$ cat config.mk
export PLATFORM = asap7
export DESIGN_NAME = mc_control_fsm
export DESIGN_NICKNAME = d
export VERILOG_FILES = /design/src/rtl/mc_control_fsm.sv
export SDC_FILE = /design/constraint.sdc
export NUM_CORES = 1
export LEC_CHECK = 0
export ABC_AREA = 1
export BUFFER_PORTS_ARGS = -buffer_cell BUFx4_ASAP7_75t_R
export CAP_MARGIN = 20
export CORE_MARGIN = 1
export CORE_UTILIZATION = 25
export CORNER = BC
export CTS_CLUSTER_DIAMETER = 20
export DETAILED_ROUTE_END_ITERATION = 8
export HOLD_SLACK_MARGIN = 6.0
export PLACE_DENSITY_LB_ADDON = 0.2
export SLEW_MARGIN = 20
export SYNTH_ARGS = -nofsm -noshare
export SYNTH_HDL_FRONTEND = slang
export SYNTH_SLANG_ARGS = --single-unit
$ cat constraint.sdc
# times in ps, capacitances in fF
create_clock -name clk -period 220 [get_ports clk]
set_clock_uncertainty 15 [all_clocks]
set_input_delay 33 -clock clk [delete_from_list [all_inputs] [get_ports clk]]
set_output_delay 33 -clock clk [all_outputs]
set_load 2 [all_outputs]
$ cat src/rtl/mc_control_fsm.sv
// mc_control_fsm
// Multicycle MIPS control unit: state register, next-state logic and
// Moore-style output decode in one block. All datapath strobes come straight
// from the current state, plus opcode/zero/mem_ready; no output register.
//
// Optional feature: define MC_CTRL_BNE_EN to decode bne (opcode 000101) into
// the BRANCH state with branch_ne=1. Without it, 000101 is illegal and
// branch_ne is tied to 0.
//
// Ports
//   clk, rst_n        clock (rising edge), async active-low reset
//   opcode[5:0]       IR[31:26], stable from end of FETCH
//   zero              ALU zero flag
//   mem_ready         memory finished the current request this cycle
//   pc_write .. alu_src_a   1-bit datapath strobes/selects
//   pc_src[1:0]       00 ALU, 01 ALUOut, 10 jump target
//   alu_src_b[1:0]    00 B, 01 const 4, 10 sign-ext imm, 11 imm<<2
//   alu_op            0 ADD, 1 SUB, 2 FUNCT, 3 AND, 4 OR
//   illegal_op        pulse on undecodable opcode/state
//   instr_done        pulse on an instruction's final cycle
//   state[3:0]        current state (debug)
module mc_control_fsm #(
  parameter int ALU_OP_W = 3
) (
  input  logic                clk,
  input  logic                rst_n,
  input  logic [5:0]          opcode,
  input  logic                zero,
  input  logic                mem_ready,
  output logic                pc_write,
  output logic                pc_en,
  output logic                branch,
  output logic                branch_ne,
  output logic                ir_write,
  output logic                reg_write,
  output logic                i_or_d,
  output logic                mem_req,
  output logic                mem_write,
  output logic                mem_toreg,
  output logic                reg_dst,
  output logic                alu_src_a,
  output logic [1:0]          pc_src,
  output logic [1:0]          alu_src_b,
  output logic [ALU_OP_W-1:0] alu_op,
  output logic                illegal_op,
  output logic                instr_done,
  output logic [3:0]          state
);

  typedef enum logic [3:0] {
    S_FETCH  = 4'd0,
    S_DECODE = 4'd1,
    S_MEMADR = 4'd2,
    S_MEMRD  = 4'd3,
    S_MEMWB  = 4'd4,
    S_MEMWR  = 4'd5,
    S_EXEC   = 4'd6,
    S_ALUWB  = 4'd7,
    S_BRANCH = 4'd8,
    S_IMMEX  = 4'd9,
    S_IMMWB  = 4'd10,
    S_JUMP   = 4'd11
  } state_e;

  localparam logic [5:0] OP_LW   = 6'b100011;
  localparam logic [5:0] OP_SW   = 6'b101011;
  localparam logic [5:0] OP_RTYP = 6'b000000;
  localparam logic [5:0] OP_BEQ  = 6'b000100;
  localparam logic [5:0] OP_ADDI = 6'b001000;
  localparam logic [5:0] OP_ANDI = 6'b001100;
  localparam logic [5:0] OP_ORI  = 6'b001101;
  localparam logic [5:0] OP_J    = 6'b000010;
`ifdef MC_CTRL_BNE_EN
  localparam logic [5:0] OP_BNE  = 6'b000101;
`endif

  localparam logic [ALU_OP_W-1:0] ALU_ADD   = ALU_OP_W'(0);
  localparam logic [ALU_OP_W-1:0] ALU_SUB   = ALU_OP_W'(1);
  localparam logic [ALU_OP_W-1:0] ALU_FUNCT = ALU_OP_W'(2);
  localparam logic [ALU_OP_W-1:0] ALU_AND   = ALU_OP_W'(3);
  localparam logic [ALU_OP_W-1:0] ALU_OR    = ALU_OP_W'(4);

  state_e state_q, state_d;

  always_ff @(posedge clk or negedge rst_n) begin
    if (!rst_n) state_q <= S_FETCH;
    else        state_q <= state_d;
  end

  assign state = state_q;

  always_comb begin
    state_d    = state_q;
    pc_write   = 1'b0;
    branch     = 1'b0;
    branch_ne  = 1'b0;
    ir_write   = 1'b0;
    reg_write  = 1'b0;
    i_or_d     = 1'b0;
    mem_req    = 1'b0;
    mem_write  = 1'b0;
    mem_toreg  = 1'b0;
    reg_dst    = 1'b0;
    alu_src_a  = 1'b0;
    pc_src     = 2'b00;
    alu_src_b  = 2'b00;
    alu_op     = ALU_ADD;
    illegal_op = 1'b0;
    instr_done = 1'b0;

    case (state_q)
      S_FETCH: begin
        mem_req   = 1'b1;
        alu_src_b = 2'b01;
        // PC/IR update only on the completing cycle, so a stalled fetch
        // still produces a single pulse.
        pc_write  = mem_ready;
        ir_write  = mem_ready;
        if (mem_ready) state_d = S_DECODE;
      end
      S_DECODE: begin
        alu_src_b = 2'b11;
        case (opcode)
          OP_LW, OP_SW:              state_d = S_MEMADR;
          OP_RTYP:                   state_d = S_EXEC;
          OP_BEQ:                    state_d = S_BRANCH;
`ifdef MC_CTRL_BNE_EN
          OP_BNE:                    state_d = S_BRANCH;
`endif
          OP_ADDI, OP_ANDI, OP_ORI:  state_d = S_IMMEX;
          OP_J:                      state_d = S_JUMP;
          default: begin
            state_d    = S_FETCH;
            illegal_op = 1'b1;
          end
        endcase
      end
      S_MEMADR: begin
        alu_src_a = 1'b1;
        alu_src_b = 2'b10;
        // Only lw/sw reach here; anything else falls back to FETCH.
        if (opcode == OP_LW)      state_d = S_MEMRD;
        else if (opcode == OP_SW) state_d = S_MEMWR;
        else                      state_d = S_FETCH;
      end
      S_MEMRD: begin
        mem_req = 1'b1;
        i_or_d  = 1'b1;
        if (mem_ready) state_d = S_MEMWB;
      end
      S_MEMWB: begin
        reg_write  = 1'b1;
        mem_toreg  = 1'b1;
        instr_done = 1'b1;
        state_d    = S_FETCH;
      end
      S_MEMWR: begin
        mem_req    = 1'b1;
        mem_write  = 1'b1;
        i_or_d     = 1'b1;
        instr_done = mem_ready;
        if (mem_ready) state_d = S_FETCH;
      end
      S_EXEC: begin
        alu_src_a = 1'b1;
        alu_op    = ALU_FUNCT;
        state_d   = S_ALUWB;
      end
      S_ALUWB: begin
        reg_write  = 1'b1;
        reg_dst    = 1'b1;
        instr_done = 1'b1;
        state_d    = S_FETCH;
      end
      S_BRANCH: begin
        alu_src_a  = 1'b1;
        alu_op     = ALU_SUB;
        branch     = 1'b1;
        pc_src     = 2'b01;
        instr_done = 1'b1;
`ifdef MC_CTRL_BNE_EN
        branch_ne  = (opcode == OP_BNE);
`endif
        state_d    = S_FETCH;
      end
      S_IMMEX: begin
        alu_src_a = 1'b1;
        alu_src_b = 2'b10;
        if (opcode == OP_ANDI)     alu_op = ALU_AND;
        else if (opcode == OP_ORI) alu_op = ALU_OR;
        else                       alu_op = ALU_ADD;
        state_d   = S_IMMWB;
      end
      S_IMMWB: begin
        reg_write  = 1'b1;
        instr_done = 1'b1;
        state_d    = S_FETCH;
      end
      S_JUMP: begin
        pc_write   = 1'b1;
        pc_src     = 2'b10;
        instr_done = 1'b1;
        state_d    = S_FETCH;
      end
      default: begin
        illegal_op = 1'b1;
        state_d    = S_FETCH;
      end
    endcase

    // Outputs are combinational, so an asserted reset must silence them
    // directly rather than waiting for the state register.
    if (!rst_n) begin
      pc_write   = 1'b0;
      branch     = 1'b0;
      branch_ne  = 1'b0;
      ir_write   = 1'b0;
      reg_write  = 1'b0;
      i_or_d     = 1'b0;
      mem_req    = 1'b0;
      mem_write  = 1'b0;
      mem_toreg  = 1'b0;
      reg_dst    = 1'b0;
      alu_src_a  = 1'b0;
      pc_src     = 2'b00;
      alu_src_b  = 2'b00;
      alu_op     = ALU_ADD;
      illegal_op = 1'b0;
      instr_done = 1'b0;
    end
  end

  assign pc_en = pc_write | (branch & (zero ^ branch_ne));

endmodule

$ cat asap7_excerpts/config.mk
# Some lines of asap7/config.mk
# The design's config.mk overrides what is set with ?=.
export DONT_USE_CELLS          = *x1p*_ASAP7* *xp*_ASAP7*
export DONT_USE_CELLS          += SDF* ICG*
export PLACE_DENSITY ?= 0.60
export MIN_ROUTING_LAYER       ?= M2
export MIN_CLK_ROUTING_LAYER   ?= M4
export MAX_ROUTING_LAYER       ?= M7
$ cat asap7_excerpts/tech.lef
# Some lines of asap7/lef/asap7_tech_1x_201209.lef
LAYER M2
  TYPE ROUTING ;
  DIRECTION HORIZONTAL ;
  WIDTH 0.018 ;
  PITCH 0.045 0.036 ;
END M2
LAYER M3
  TYPE ROUTING ;
  DIRECTION VERTICAL ;
  PITCH 0.036 ;
  WIDTH 0.018 ;
END M3
LAYER M4
  TYPE ROUTING ;
  DIRECTION HORIZONTAL ;
  PITCH 0.048 ;
  WIDTH 0.024 ;
END M4
LAYER M5
  TYPE ROUTING ;
  DIRECTION VERTICAL ;
  PITCH 0.048 ;
  WIDTH 0.024 ;
END M5
LAYER M6
  TYPE ROUTING ;
  DIRECTION HORIZONTAL ;
  PITCH 0.064 ;
  WIDTH 0.032 ;
END M6
LAYER M7
  TYPE ROUTING ;
  DIRECTION VERTICAL ;
  PITCH 0.064 ;
  WIDTH 0.032 ;
  TYPE ROUTING ;
  DIRECTION VERTICAL ;
END M7
# Some lines of asap7/lef/asap7sc7p5t_28_R_1x_220121a.lef
SITE asap7sc7p5t
  CLASS CORE ;
  SIZE 0.054 BY 0.270 ;
END asap7sc7p5t
$ cat asap7_excerpts/setRC.tcl
# Some lines of asap7/setRC.tcl
# kohm/um and fF/um, for estimates until the routed wires are extracted.
set_layer_rc -layer M2 -resistance 4.62311E-02 -capacitance 1.84542E-01
set_layer_rc -layer M3 -resistance 3.63251E-02 -capacitance 1.53955E-01
set_layer_rc -layer M4 -resistance 2.03083E-02 -capacitance 1.89434E-01
set_layer_rc -layer M5 -resistance 1.93005E-02 -capacitance 1.71593E-01
set_layer_rc -layer M6 -resistance 1.18619E-02 -capacitance 1.76146E-01
set_layer_rc -layer M7 -resistance 1.25311E-02 -capacitance 1.47030E-01
set_wire_rc -signal -resistance 3.23151E-02 -capacitance 1.73323E-01
set_wire_rc -clock -resistance 5.13971E-02 -capacitance 1.44549E-01
$ cat asap7_excerpts/cells.lib
/* An excerpt, not the whole library; the values are those that the flow read. Cells: for some kinds
   of gate, the type with the most total area after synthesis of the first run. Some cells of the
   worst setup path after layout of the first run are included. Delay tables are given for some arcs
   of that path, cut to the rows and columns near its slews and loads. The other tables are samples,
   cut to their first index points. All files have the units and conditions of the first. Other
   cells, attributes and tables are omitted. */
/* asap7/lib/NLDM/asap7sc7p5t_INVBUF_RVT_FF_nldm_220122.lib.gz */
library (asap7sc7p5t_INVBUF_RVT_FF_nldm_211120) {
  delay_model : table_lookup;
  capacitive_load_unit (1,ff);
  leakage_power_unit : "1pW";
  time_unit : "1ps";
  voltage_unit : "1V";
  input_threshold_pct_fall : 50;
  input_threshold_pct_rise : 50;
  nom_temperature : 0;
  nom_voltage : 0.77;
  output_threshold_pct_fall : 50;
  output_threshold_pct_rise : 50;
  slew_lower_threshold_pct_fall : 10;
  slew_lower_threshold_pct_rise : 10;
  slew_upper_threshold_pct_fall : 90;
  slew_upper_threshold_pct_rise : 90;
  operating_conditions (PVT_0P77V_0C) {
    process : 1;
    temperature : 0;
    voltage : 0.77;
  }
  lu_table_template (delay_template_7x7_x1) {
    variable_1 : input_net_transition;
    variable_2 : total_output_net_capacitance;
  }
  cell (BUFx4f_ASAP7_75t_R) {
    area : 0.11664;
    pin (Y) {
      direction : output;
      function : "A";
      max_capacitance : 184.32;
      timing () {
        related_pin : "A";
        timing_sense : positive_unate;
        timing_type : combinational;
        cell_rise (delay_template_7x7_x1) {
          index_1 ("10, 20, 40");
          index_2 ("2.88, 5.76");
          values ( \
            "13.8758, 16.171", \
            "16.5135, 18.815", \
            "20.0382, 22.4149" \
          );
        }
      }
    }
    pin (A) {
      direction : input;
      capacitance : 1.08995;
    }
  }
}
/* asap7/lib/NLDM/asap7sc7p5t_OA_RVT_FF_nldm_211120.lib.gz */
library (asap7sc7p5t_OA_RVT_FF_nldm_211120) {
  lu_table_template (delay_template_7x7_x1) {
    variable_1 : input_net_transition;
    variable_2 : total_output_net_capacitance;
  }
  cell (OAI21x1_ASAP7_75t_R) {
    area : 0.11664;
    leakage_power () {
      value : 91.5746;
    }
    pin (Y) {
      direction : output;
      function : "(!A1 * !A2) + (!B)";
      max_capacitance : 46.08;
      timing () {
        related_pin : "A2";
        timing_sense : negative_unate;
        timing_type : combinational;
        cell_rise (delay_template_7x7_x1) {
          index_1 ("5, 10");
          index_2 ("0.72, 1.44");
          values ( \
            "7.62249, 9.5004", \
            "8.79694, 10.7015" \
          );
        }
      }
    }
    pin (A1) {
      direction : input;
      capacitance : 1.23921;
    }
    pin (A2) {
      direction : input;
      capacitance : 1.07892;
    }
    pin (B) {
      direction : input;
      capacitance : 1.37889;
    }
  }
}
/* asap7/lib/NLDM/asap7sc7p5t_SIMPLE_RVT_FF_nldm_211120.lib.gz */
library (asap7sc7p5t_SIMPLE_RVT_FF_nldm_250407) {
  lu_table_template (delay_template_7x7) {
    variable_1 : input_net_transition;
    variable_2 : total_output_net_capacitance;
  }
  power_lut_template (power_template_7x7) {
    variable_1 : input_transition_time;
    variable_2 : total_output_net_capacitance;
  }
  cell (AND3x4_ASAP7_75t_R) {
    area : 0.20412;
    pin (Y) {
      direction : output;
      function : "(A * B * C)";
      max_capacitance : 184.32;
      timing () {
        related_pin : "B";
        timing_sense : positive_unate;
        timing_type : combinational;
        cell_rise (delay_template_7x7) {
          index_1 ("5, 10");
          index_2 ("2.88, 5.76, 11.52");
          values ( \
            "20.2671, 23.2201, 28.1157", \
            "21.4105, 24.361, 29.2578" \
          );
        }
      }
    }
    pin (A) {
      direction : input;
      capacitance : 1.08526;
    }
    pin (B) {
      direction : input;
      capacitance : 1.04071;
    }
    pin (C) {
      direction : input;
      capacitance : 1.07619;
    }
  }
  cell (NAND2x1_ASAP7_75t_R) {
    area : 0.08748;
    cell_leakage_power : 73.0228;
    leakage_power () {
      value : 73.0228;
    }
    pin (Y) {
      direction : output;
      function : "(!A) + (!B)";
      max_capacitance : 46.08;
    }
    pin (A) {
      direction : input;
      capacitance : 1.07898;
    }
    pin (B) {
      direction : input;
      capacitance : 1.08055;
    }
  }
  cell (NOR2x1_ASAP7_75t_R) {
    area : 0.08748;
    cell_leakage_power : 45.8729;
    leakage_power () {
      value : 45.8729;
    }
    pin (Y) {
      direction : output;
      function : "(!A * !B)";
      max_capacitance : 46.08;
      internal_power () {
        related_pin : "B";
        rise_power (power_template_7x7) {
          index_1 ("5, 10, 20");
          index_2 ("0.72, 1.44");
          values ( \
            "0.582777, 0.596245", \
            "0.567803, 0.578972", \
            "0.565157, 0.570824" \
          );
        }
      }
    }
    pin (A) {
      direction : input;
      capacitance : 1.08944;
    }
    pin (B) {
      direction : input;
      capacitance : 1.10419;
    }
  }
}
/* asap7/lib/NLDM/asap7sc7p5t_SEQ_RVT_FF_nldm_220123.lib */
library (asap7sc7p5t_SEQ_RVT_FF_nldm_220123) {
  lu_table_template (delay_template_7x7) {
    variable_1 : input_net_transition;
    variable_2 : total_output_net_capacitance;
  }
  cell (DFFASRHQNx1_ASAP7_75t_R) {
    area : 0.37908;
    leakage_power () {
      value : 190.671;
    }
    pin (QN) {
      direction : output;
      function : "IQN";
      max_capacitance : 46.08;
      timing () {
        related_pin : "CLK";
        timing_sense : non_unate;
        timing_type : rising_edge;
        cell_fall (delay_template_7x7) {
          index_1 ("5, 10");
          index_2 ("1.44, 2.88, 5.76");
          values ( \
            "40.4407, 46.7566, 56.3899", \
            "41.9779, 48.2945, 57.9249" \
          );
        }
      }
    }
    pin (CLK) {
      direction : input;
      capacitance : 0.503152;
    }
    pin (D) {
      direction : input;
      capacitance : 0.623429;
    }
    pin (RESETN) {
      direction : input;
      capacitance : 0.802909;
    }
    pin (SETN) {
      direction : input;
      capacitance : 1.16446;
    }
    ff (IQN,IQNN) {
      clear : "!SETN";
      clocked_on : "CLK";
      next_state : "!D";
      preset : "!RESETN";
    }
  }
}
# Cells and area after synthesis of the first run, for the excerpt's cell types
# synth_cell_usage
cell,n,area_um2
NOR2x1,25,2.187
NAND2x1,21,1.837
DFFASRHQNx1,4,1.516
OAI21x1,11,1.283
AND3x4,1,0.204
other types (23),65,6.153
all cells,127,13.180

# Worst setup path after layout of the first run, arc by arc
# Extracted parasitics: loads include the wires, and delays are computed at the effective capacitance, not at the whole load.
# layout_path_start
kind,register to output
launch_clock_arrival_ps,24.9
# layout_path_arcs
cell,arc,edge_in_out,wire_delay_in_ps,in_slew_ps,load_fF,cell_delay_ps,out_arrival_ps
DFFASRHQNx1,CLK->QN,rise->fall,0.0,7.1,4.38,52.3,77.3
BUFx6f,A->Y,fall->fall,0.1,35.7,4.67,20.8,98.2
NOR2x2,B->Y,fall->rise,0.3,8.7,3.53,10.0,108.5
BUFx6f,A->Y,rise->rise,0.2,14.4,5.55,15.1,123.8
AND3x4,B->Y,rise->rise,0.7,9.7,3.32,21.7,146.2
INVx3,A->Y,rise->fall,0.2,11.3,2.71,6.4,152.8
OAI21x1,A2->Y,fall->rise,0.1,7.6,1.14,9.3,162.3
BUFx4f,A->Y,rise->rise,0.1,12.8,2.13,14.0,176.3
# layout_path_end
t_arrival_ps,176.5
t_required_ps,172.0
setup_slack_ps,-4.5

==> results of run 1 <==
## where the power goes
group,switching [mW],total [mW],internal [mW]
Clock,0.0105,0.0284,0.0179
Combinational,0.251,0.480,0.228
Sequential,0.00546,0.0403,0.0348
## cell families after synthesis
family | synth area share [%]
DFF | 11.5
buffers and inverters | 12.3
other | 0.664
and+or+nand+nor | 57.7
AOI/OAI and AO/OA | 17.8
## layout make-up
| type | instances | area (sq um) | share of cell area (%) |
|---|---|---|---|
| multi-input cells | 94 | 10.5 | 48.4 |
| repair buffers | 61 | 6.44 | 29.6 |
| flip-flops and latches | 4 | 1.52 | 6.98 |
| well taps | 52 | 1.52 | 6.98 |
| inverters | 23 | 1.30 | 5.97 |
| clock buffers | 3 | 0.219 | 1.01 |
| tie cells | 5 | 0.219 | 1.01 |
## metrics by stage
stage	cells	total power, mW
floorplan	130	0.316
global placement	222	0.441
detailed placement	222	0.441
CTS	240	0.543
global route	242	0.568
finish	242	0.548
## cells in the final DEF (no fill, tap or decap)
cell type	n
AND2x2	2
AND3x1	2
AND3x4	3
AND5x1	1
AO21x1	3
AO22x2	1
AOI21x1	4
BUFx2	5
BUFx3	20
BUFx4	20
BUFx4f	9
BUFx6f	10
DFFASRHQNx1	4
INVx1	14
INVx2	4
INVx3	2
INVx4	1
INVx5	1
INVx6	1
NAND2x1	18
NAND2x2	8
NAND3x1	3
NOR2x1	22
NOR2x2	9
NOR3x1	2
OA21x2	2
OAI21x1	11
OR4x1	3
TIEHIx1	4
TIELOx1	1
## metal layers
layer | track usage (%) | share of wire, %
M6 | 0 | 0
M2 | 9.09 | 36
M4 | 1.37 | 7.1
M7 | 0 | 0
M3 | 10.7 | 52
M5 | 1.82 | 4.2
## what timing repair did
action | 4_1_cts | 5_1_grt
setup buffers | 13 | 2
hold buffers | 2 | 0
hold endpoints to repair | 4 | 0
pin swaps | 19 | 12
gates resized for setup | 27 | 7
endpoints found under the setup margin | 14 | 14
## worst register-to-register path, stage by stage (launching register included)
cell	delay, ps
DFFASRHQNx1	52
NAND2x2	29
NOR2x2	15
BUFx6f	15
BUFx3	14
OAI21x1	15
NOR2x1	11
AOI21x1	10
## worst max path at each step
stage / slack, ps / end / cells after the start / startpoint
final: -5 / pc_en / 7 / state[3]
after global routing: -9 / instr_done / 7 / state[3]
after CTS: -8 / alu_op[0] / 6 / state[3]
after detailed placement: 7 / illegal_op / 7 / state[2]
after global placement: 8 / illegal_op / 7 / state[2]
after floorplan: 17 / illegal_op / 6 / state[1]
==> metrics, run 1 <==
row cnt=26; worst vdd ir=4560 uV; Final ANT Viol Nets=0; Slew Viols, Final=0; Top delay family on crit path=buffers and inverters; cells after synthesis=127; setup_tns=-23.2 ps; DR WL M4=22 um; synth top area cells=NOR2x1 (17%), NAND2x1 (14%), DFFASRHQNx1 (12%); Worst Hold Slack=18.1 ps; placed cell area=19.0 sq um; max frequency=4450 MHz; WL M3=161 um; Final Hold Fails=0; post-DP HPWL=276 um; RD Place Congestion=0.494; crit path launch type=flip-flop; post-layout util=43.1%; final WL=310 um; max FFs per register=4; post-synth top area share=16.6%; crit path max fanout=5; synthesized area=13.2 sq um; area grow syn2layout=64.9%; synth unique cells=28; clock buffer depth=2; slowest CP cell=DFFASRHQNx1; Critical Path RT=172 ps; Die Y=9.26 um; FFs w/ async S/R, synth=100%; #FFs+latches synth=4; Period minus WS final=225 ps; Slew HR=84.8%; Setup WS post-layout=-4.53 ps; global-route wire length before repair=535 um; fin area=21.7 sq um; critical path's most frequent cell=BUFx6f; M2 wire length=112 um; Clock Pin Slew Worst Setup and Hold Paths=7 ps; R2R depth=7; HP Class=in -> async; DIE AREA=85.7 sq um; status=finished, violations left; WP buf/inv=4; Final #Nets=202; post-synth top area cell=NOR2x1; DRC viols=0; Avg WL per Cell=1.28 um; diodes inserted=0; routed vias/inst=4.81; RSZ-0062 raised after global routing=true; final worst-path cycle share=102%; Max-Cap Viols=0; final number of setup-violating endpoints=9; DIE WIDTH=9.26 um; crit end category=output port; total number of vias=1163; failing checks=negative setup slack; ys flop type=DFFASRHQNx1; RR Startpoint=state[3]; most frequent cells after synthesis=NOR2x1 (25), NAND2x1 (21), INVx1 (16); CP peak stage delay=52 ps; vias in the first global route=1207; Initial Util=26.1%; Worst-Margin Slew=48.7 ps; fraction of layout cells with a size suffix above 1=51.6%; worst reg2reg endpoint=state[0]; TritonCTS Buffers=3; drt initial violations=1; CTS Sinks=4; power density over the cells=25200 nW/um^2; register area share after synthesis=11.5%; global-route usage over all layers=4.79%; CP Cell Sequence=BUFx6f > NOR2x2 > BUFx6f > AND3x4 > INVx3 > OAI21x1 > BUFx4f; Fill cells=259; crit path kind=reg -> out; clock root buffer=BUFx2; global route overflow=0; I/O pin total=35; largest net degree at the start of global routing=10; PortBufs=33; core area=50.4 sq um; DP Worst Slack=7.22 ps; Initial DRT Pass Iterations=2; htree depth=1; flop-to-flop setup slack=28 ps; CTS tree=built; yosys warns=1; Crit path arrival time=177 ps; Clk Latency, worst-skew pair=25 ps; cell with the most instances after synthesis=NOR2x1; Synth Area per Inst=0.104 sq um; leakage=15.5 nW
Power figures use the tool's default switching activity.
==> run 2, diff against run 1 <==
--- a/config.mk
+++ b/config.mk
@@ -6,13 +6,13 @@
 export NUM_CORES = 1
 export LEC_CHECK = 0
 export ABC_AREA = 1
-export BUFFER_PORTS_ARGS = -buffer_cell BUFx4_ASAP7_75t_R
 export CAP_MARGIN = 20
 export CORE_MARGIN = 1
 export CORE_UTILIZATION = 25
 export CORNER = BC
 export CTS_CLUSTER_DIAMETER = 20
 export DETAILED_ROUTE_END_ITERATION = 8
+export DONT_BUFFER_PORTS = 1
 export HOLD_SLACK_MARGIN = 6.0
 export PLACE_DENSITY_LB_ADDON = 0.2
 export SLEW_MARGIN = 20
==> metrics, run 2 (same netlist as run 1, synthesis figures left out) <==
CTS Sinks=4 (unchanged); area grow syn2layout=30.1%; Critical Path Start=state[1]; Net Sw Frac=55.2% (+6.5 points); Setup WS post-layout=5.71 ps (+10.2 ps); Sequential Power Share=8.7% (+1.4 points); setup_tns=0 ps (+23.2 ps); area of the multi-input gates=10.3 sq um (-2.1%); Final Hold Fails=0 (unchanged); Gate power share=84.6% (-2.9 points); status=finished clean; global-route wire length before repair=513 um (-4.1%); crit path launch type=flip-flop; TritonCTS Buffers=3 (unchanged); internal power=198 uW (-30%); Avg WL per Cell=1.54 um (+20%); global-route usage over all layers=4.70% (-0.092 points); final WL=314 um (+1.3%); max FFs per register=4 (unchanged); Initial Util=26.1% (unchanged); DIE AREA=85.7 sq um (unchanged); DP Worst Slack=14.3 ps (+7.10 ps); routed vias/inst=5.06 (+5.4%); Clk pwr share=6.6% (+1.4 points); RR Startpoint=state[1]; leakage=10.7 nW (-31%); Crit path arrival time=166 ps (-10 ps); total power=442 uW (-19%); Slew HR=80.8% (-3.9 points); CP peak stage delay=41 ps (-11 ps); Critical Path RT=172 ps (about the same); Die Y=9.26 um (unchanged); Final ANT Viol Nets=0 (unchanged); HP Class=in -> reg; global route overflow=0 (unchanged); crit path max fanout=6 (+1); largest net degree at the start of global routing=13 (+3); hold_sp=opcode[2]; fraction of layout cells with a size suffix above 1=38.2% (-13 points); final number of setup-violating endpoints=0 (-9); Final #Nets=164 (-19%); Initial DRT Pass Iterations=2 (unchanged); diodes inserted=0 (unchanged); worst vdd ir=3120 uV (-32%); crit path kind=reg -> out; Worst Hold Slack=9.31 ps (-8.75 ps); most common cell after layout, fill and taps aside=NOR2x1; crit end category=output port; Fill cells=257 (-0.77%); Worst-Margin Slew=61.4 ps (+12.6 ps); Slew Viols, Final=0 (unchanged); CTS tree=built; max frequency=4670 MHz (+4.8%); Period minus WS final=214 ps (-10.2 ps); htree depth=1 (unchanged); slowest CP cell=DFFASRHQNx1; power density over the cells=25800 nW/um^2 (+2.3%); flip-flop and latch area=1.52 sq um (unchanged); clock root buffer=BUFx2; I/O pin total=35 (unchanged); DRC viols=0 (unchanged); post-DP HPWL=263 um (-4.8%); sw power=244 uW (-8.5%); row cnt=26 (unchanged); Max-Cap Viols=0 (unchanged); RD Place Congestion=0.514 (+4.1%); Clk Latency, worst-skew pair=25 ps (about the same); clock buffer depth=2 (unchanged); core area=50.4 sq um (unchanged); drt initial violations=8 (+7); CP Cell Sequence=BUFx6f > BUFx3 > NOR2x2 > AND3x4 > NOR2x2 > OAI21x1; DIE WIDTH=9.26 um (unchanged); vias in the first global route=1058 (-12%); final worst-path cycle share=97.4% (-4.7 points); commonest cells after routing, fill and taps aside=NOR2x1 (22), NAND2x1 (20), INVx1 (14); Clock Pin Slew Worst Setup and Hold Paths=8 ps (about the same); critical path's most frequent cell=NOR2x2; total number of vias=1033 (-11%); PortBufs=0 (-100%)
==> run 2: cell type report <==
cell class                      instances  area share [%]
Tap cell                               52            8.84
Clock buffer                            3            1.28
Timing Repair Buffer                   23            12.2
Sequential cell                         4            8.84
Inverter                               23            7.48
Multi-Input combinational cell         94            60.1
Tie cell                                5            1.28
==> run 2: metal layers <==
| metal | vias up | GRT usage [%] | wire length [um] |
|---|---|---|---|
| M1 | 438 | - | - |
| M2 | 514 | 9.18 | 114 |
| M3 | 59 | 9.61 | 150 |
| M4 | 22 | 1.84 | 31 |
| M5 | 0 | 2.22 | 17 |
| M6 | 0 | 0 | 0 |
| M7 | - | 0 | 0 |
==> run 2: repair_timing <==
item / in CTS / in global routing
setup endpoints to repair: 11 / 9
endpoints found under the hold margin: 8 / 0
setup buffers: 5 / 3
hold buffers: 7 / 0
gates resized for setup: 1 / 9
gates cloned: 0 / 0
pin swaps: 3 / 3
==> run 2: final timing paths <==
check | to | slack [ps] | depth (start not counted)
hold / removal | state[3] | 9 | 3
setup / recovery | pc_en | 6 | 6
min in group asynchronous | state[3] | 10 | 3
max in group asynchronous | state[2] | 168 | 3
hold reg to reg | state[0] | 52 | 4
setup reg to reg | state[0] | 16 | 10
==> run 2: worst max-delay path, delay by kind of cell (launching register included) <==
family | cells | cell delay [ps]
flops | 1 | 41
compound gates | 1 | 12
buf+inv | 2 | 34
simple gates | 3 | 51
==> run 2: per-stage QoR <==
stage | instance area (sq um) | util [%] | instances
finish | 17.1 | 34.0 | 204
global route | 17.1 | 34.0 | 204
CTS | 16.4 | 32.6 | 201
detailed placement | 15.2 | 30.1 | 186
global placement | 15.2 | 30.1 | 186
floorplan | 13.3 | - | 130
==> run 2: power groups by stage <==
stage | sequential [mW] | clock, mW | combinational [mW]
6_report | 0.0386 | 0.0294 | 0.374
3_3_place_gp | 0.0458 | 0 | 0.315
4_1_cts | 0.0376 | 0.0293 | 0.346
5_1_grt | 0.0391 | 0.0303 | 0.391
3_5_place_dp | 0.0459 | 0 | 0.316
2_1_floorplan | 0.0531 | 0 | 0.263
==> run 3, diff against run 2 <==
--- a/config.mk
+++ b/config.mk
@@ -8,7 +8,7 @@
 export ABC_AREA = 1
 export CAP_MARGIN = 20
 export CORE_MARGIN = 1
-export CORE_UTILIZATION = 25
+export CORE_UTILIZATION = 30
 export CORNER = BC
 export CTS_CLUSTER_DIAMETER = 20
 export DETAILED_ROUTE_END_ITERATION = 8
==> metrics, run 3 (same netlist as run 1, synthesis figures left out) <==
worst vdd ir=3150 uV (+1.0%); Avg WL per Cell=1.57 um (+2.0%); Initial DRT Pass Iterations=4 (+2); CP Cell Sequence=NAND2x2 > BUFx3 > INVx2 > NAND2x1 > NAND2x1 > OA21x2; CTS Sinks=4 (unchanged); status=finished clean; DP Worst Slack=17.6 ps (+3.32 ps); critical path's most frequent cell=NAND2x1; routed vias/inst=5.26 (+3.8%); Final #Nets=164 (unchanged); final worst-path cycle share=99.0% (+1.6 points); global route overflow=0 (unchanged); post-DP HPWL=255 um (-3.0%); Die Y=8.63 um (-6.8%); crit path max fanout=4 (-2); PortBufs=0 (unchanged); crit end category=output port; Final ANT Viol Nets=0 (unchanged); htree depth=1 (unchanged); clock buffer depth=2 (unchanged); Period minus WS final=218 ps (+3.51 ps); largest net degree at the start of global routing=13 (unchanged); most common cell after layout, fill and taps aside=NOR2x1; HP Class=in -> reg; total number of vias=1051 (+1.7%); row cnt=24 (-7.7%); R2R depth=9 (-1); Clk Latency, worst-skew pair=25 ps (about the same); Crit path arrival time=170 ps (+4 ps); CP peak stage delay=57 ps (+15 ps); WHS Path Cells=3 (unchanged); RD Place Congestion=0.490 (-4.7%); Worst-Margin Slew=60.6 ps (-0.805 ps); TritonCTS Buffers=3 (unchanged); area grow syn2layout=27.7%; leakage=10.5 nW (-1.3%); Fill cells=232 (-9.7%); DIE WIDTH=8.63 um (-6.8%); final number of setup-violating endpoints=0 (unchanged); clock root buffer=BUFx2; post-layout util=39.4% (+5.4 points); core area=42.7 sq um (-15%); DIE AREA=74.4 sq um (-13%); global-route usage over all layers=5.37% (+0.68 points); Initial Util=30.9% (+4.7 points); power density over the cells=25700 nW/um^2 (-0.42%); I/O pin total=35 (unchanged); RSZ-0062 raised after global routing=true; hold_sp=opcode[2]; Final Hold Fails=0 (unchanged); Setup WS post-layout=2.20 ps (-3.51 ps); Clock Pin Slew Worst Setup and Hold Paths=7 ps (about the same); grt M2 use=10.3% (+1.2 points); DRC viols=0 (unchanged); total power=432 uW (-2.3%); Slew HR=81.1% (+0.25 points); final WL=314 um (unchanged); diodes inserted=0 (unchanged); max FFs per register=4 (unchanged); vias in the first global route=1090 (+3.0%); fin area=16.8 sq um (-1.9%); WHS Endpoint=state[3]; max frequency=4590 MHz (-1.6%); fraction of layout cells with a size suffix above 1=36.2% (-2.0 points); M3 Resource Use GR=11.7% (+2.1 points); crit path launch type=flip-flop; Critical Path RT=172 ps (about the same); CTS tree=built; M4 Track Usage GR=1.52% (-0.32 points); flop-to-flop setup slack=30 ps (+14 ps); drt initial violations=7 (-1); Top Usage Layer GRT=M3; global-route wire length before repair=511 um (-0.39%); worst reg2reg endpoint=state[0]; RR Startpoint=state[1]; placed cell area=15.0 sq um (-0.77%); commonest cells after routing, fill and taps aside=NOR2x1 (24), NAND2x1 (20), INVx1 (14); crit path kind=reg -> out; slowest CP cell=DFFASRHQNx1; Slew Viols, Final=0 (unchanged); Max-Cap Viols=0 (unchanged)
==> run 3: through the flow <==
step,instances,setup TNS [ps],hold WS (ps)
final,200,0,9.35
after global routing,200,-8.03,9.41
after CTS,198,0,8.96
after detailed placement,182,0,1.38
after global placement,182,0,1.41
after floorplan,130,0,1.10
==> run 3: what timing repair did <==
action / CTS / global route
setup buffers: 6 / 2
pin swaps: 3 / 4
endpoints found under the hold margin: 8 / 0
endpoints found under the setup margin: 7 / 7
gates resized for setup: 2 / 6
hold buffers: 7 / 0
==> run 3: worst max-delay path by stage <==
stage	slack, ps	to	from	cells after the start
5_1_grt	-4	mem_req	state[2]	6
3_3_place_gp	17	illegal_op	state[2]	6
4_1_cts	0.9	pc_en	state[2]	6
2_1_floorplan	17	illegal_op	state[1]	6
3_5_place_dp	18	illegal_op	state[2]	6
6_report	2	mem_req	state[2]	6
==> run 3: area by class of cell <==
| cell class | count | area [sq um] | area share, % |
|---|---|---|---|
| multi-input cells | 94 | 10.1 | 59.9 |
| repair buffers | 23 | 2.11 | 12.6 |
| flip-flops and latches | 4 | 1.52 | 9.01 |
| well taps | 48 | 1.40 | 8.32 |
| inverters | 23 | 1.28 | 7.63 |
| clock buffers | 3 | 0.219 | 1.30 |
| tie cells | 5 | 0.219 | 1.30 |
==> run 3: critical path: cells and delay by family (launching register included) <==
kind | cells | cell delay (ps)
AO/OA/AOI/OAI | 1 | 20
buffers and inverters | 2 | 27
AND/OR/NAND/NOR | 3 | 39
flip-flops | 1 | 57
==> run 3: metal layers <==
layer,vias to the layer above,routed length [um]
M4,20,24
M2,540,111
M1,438,-
M3,53,161
M7,-,0
M6,0,0
M5,0,17
==> run 3: power by group <==
part           switching [mW]  internal, mW
registers             0.00821        0.0348
clock network          0.0108        0.0179
logic                   0.219         0.142
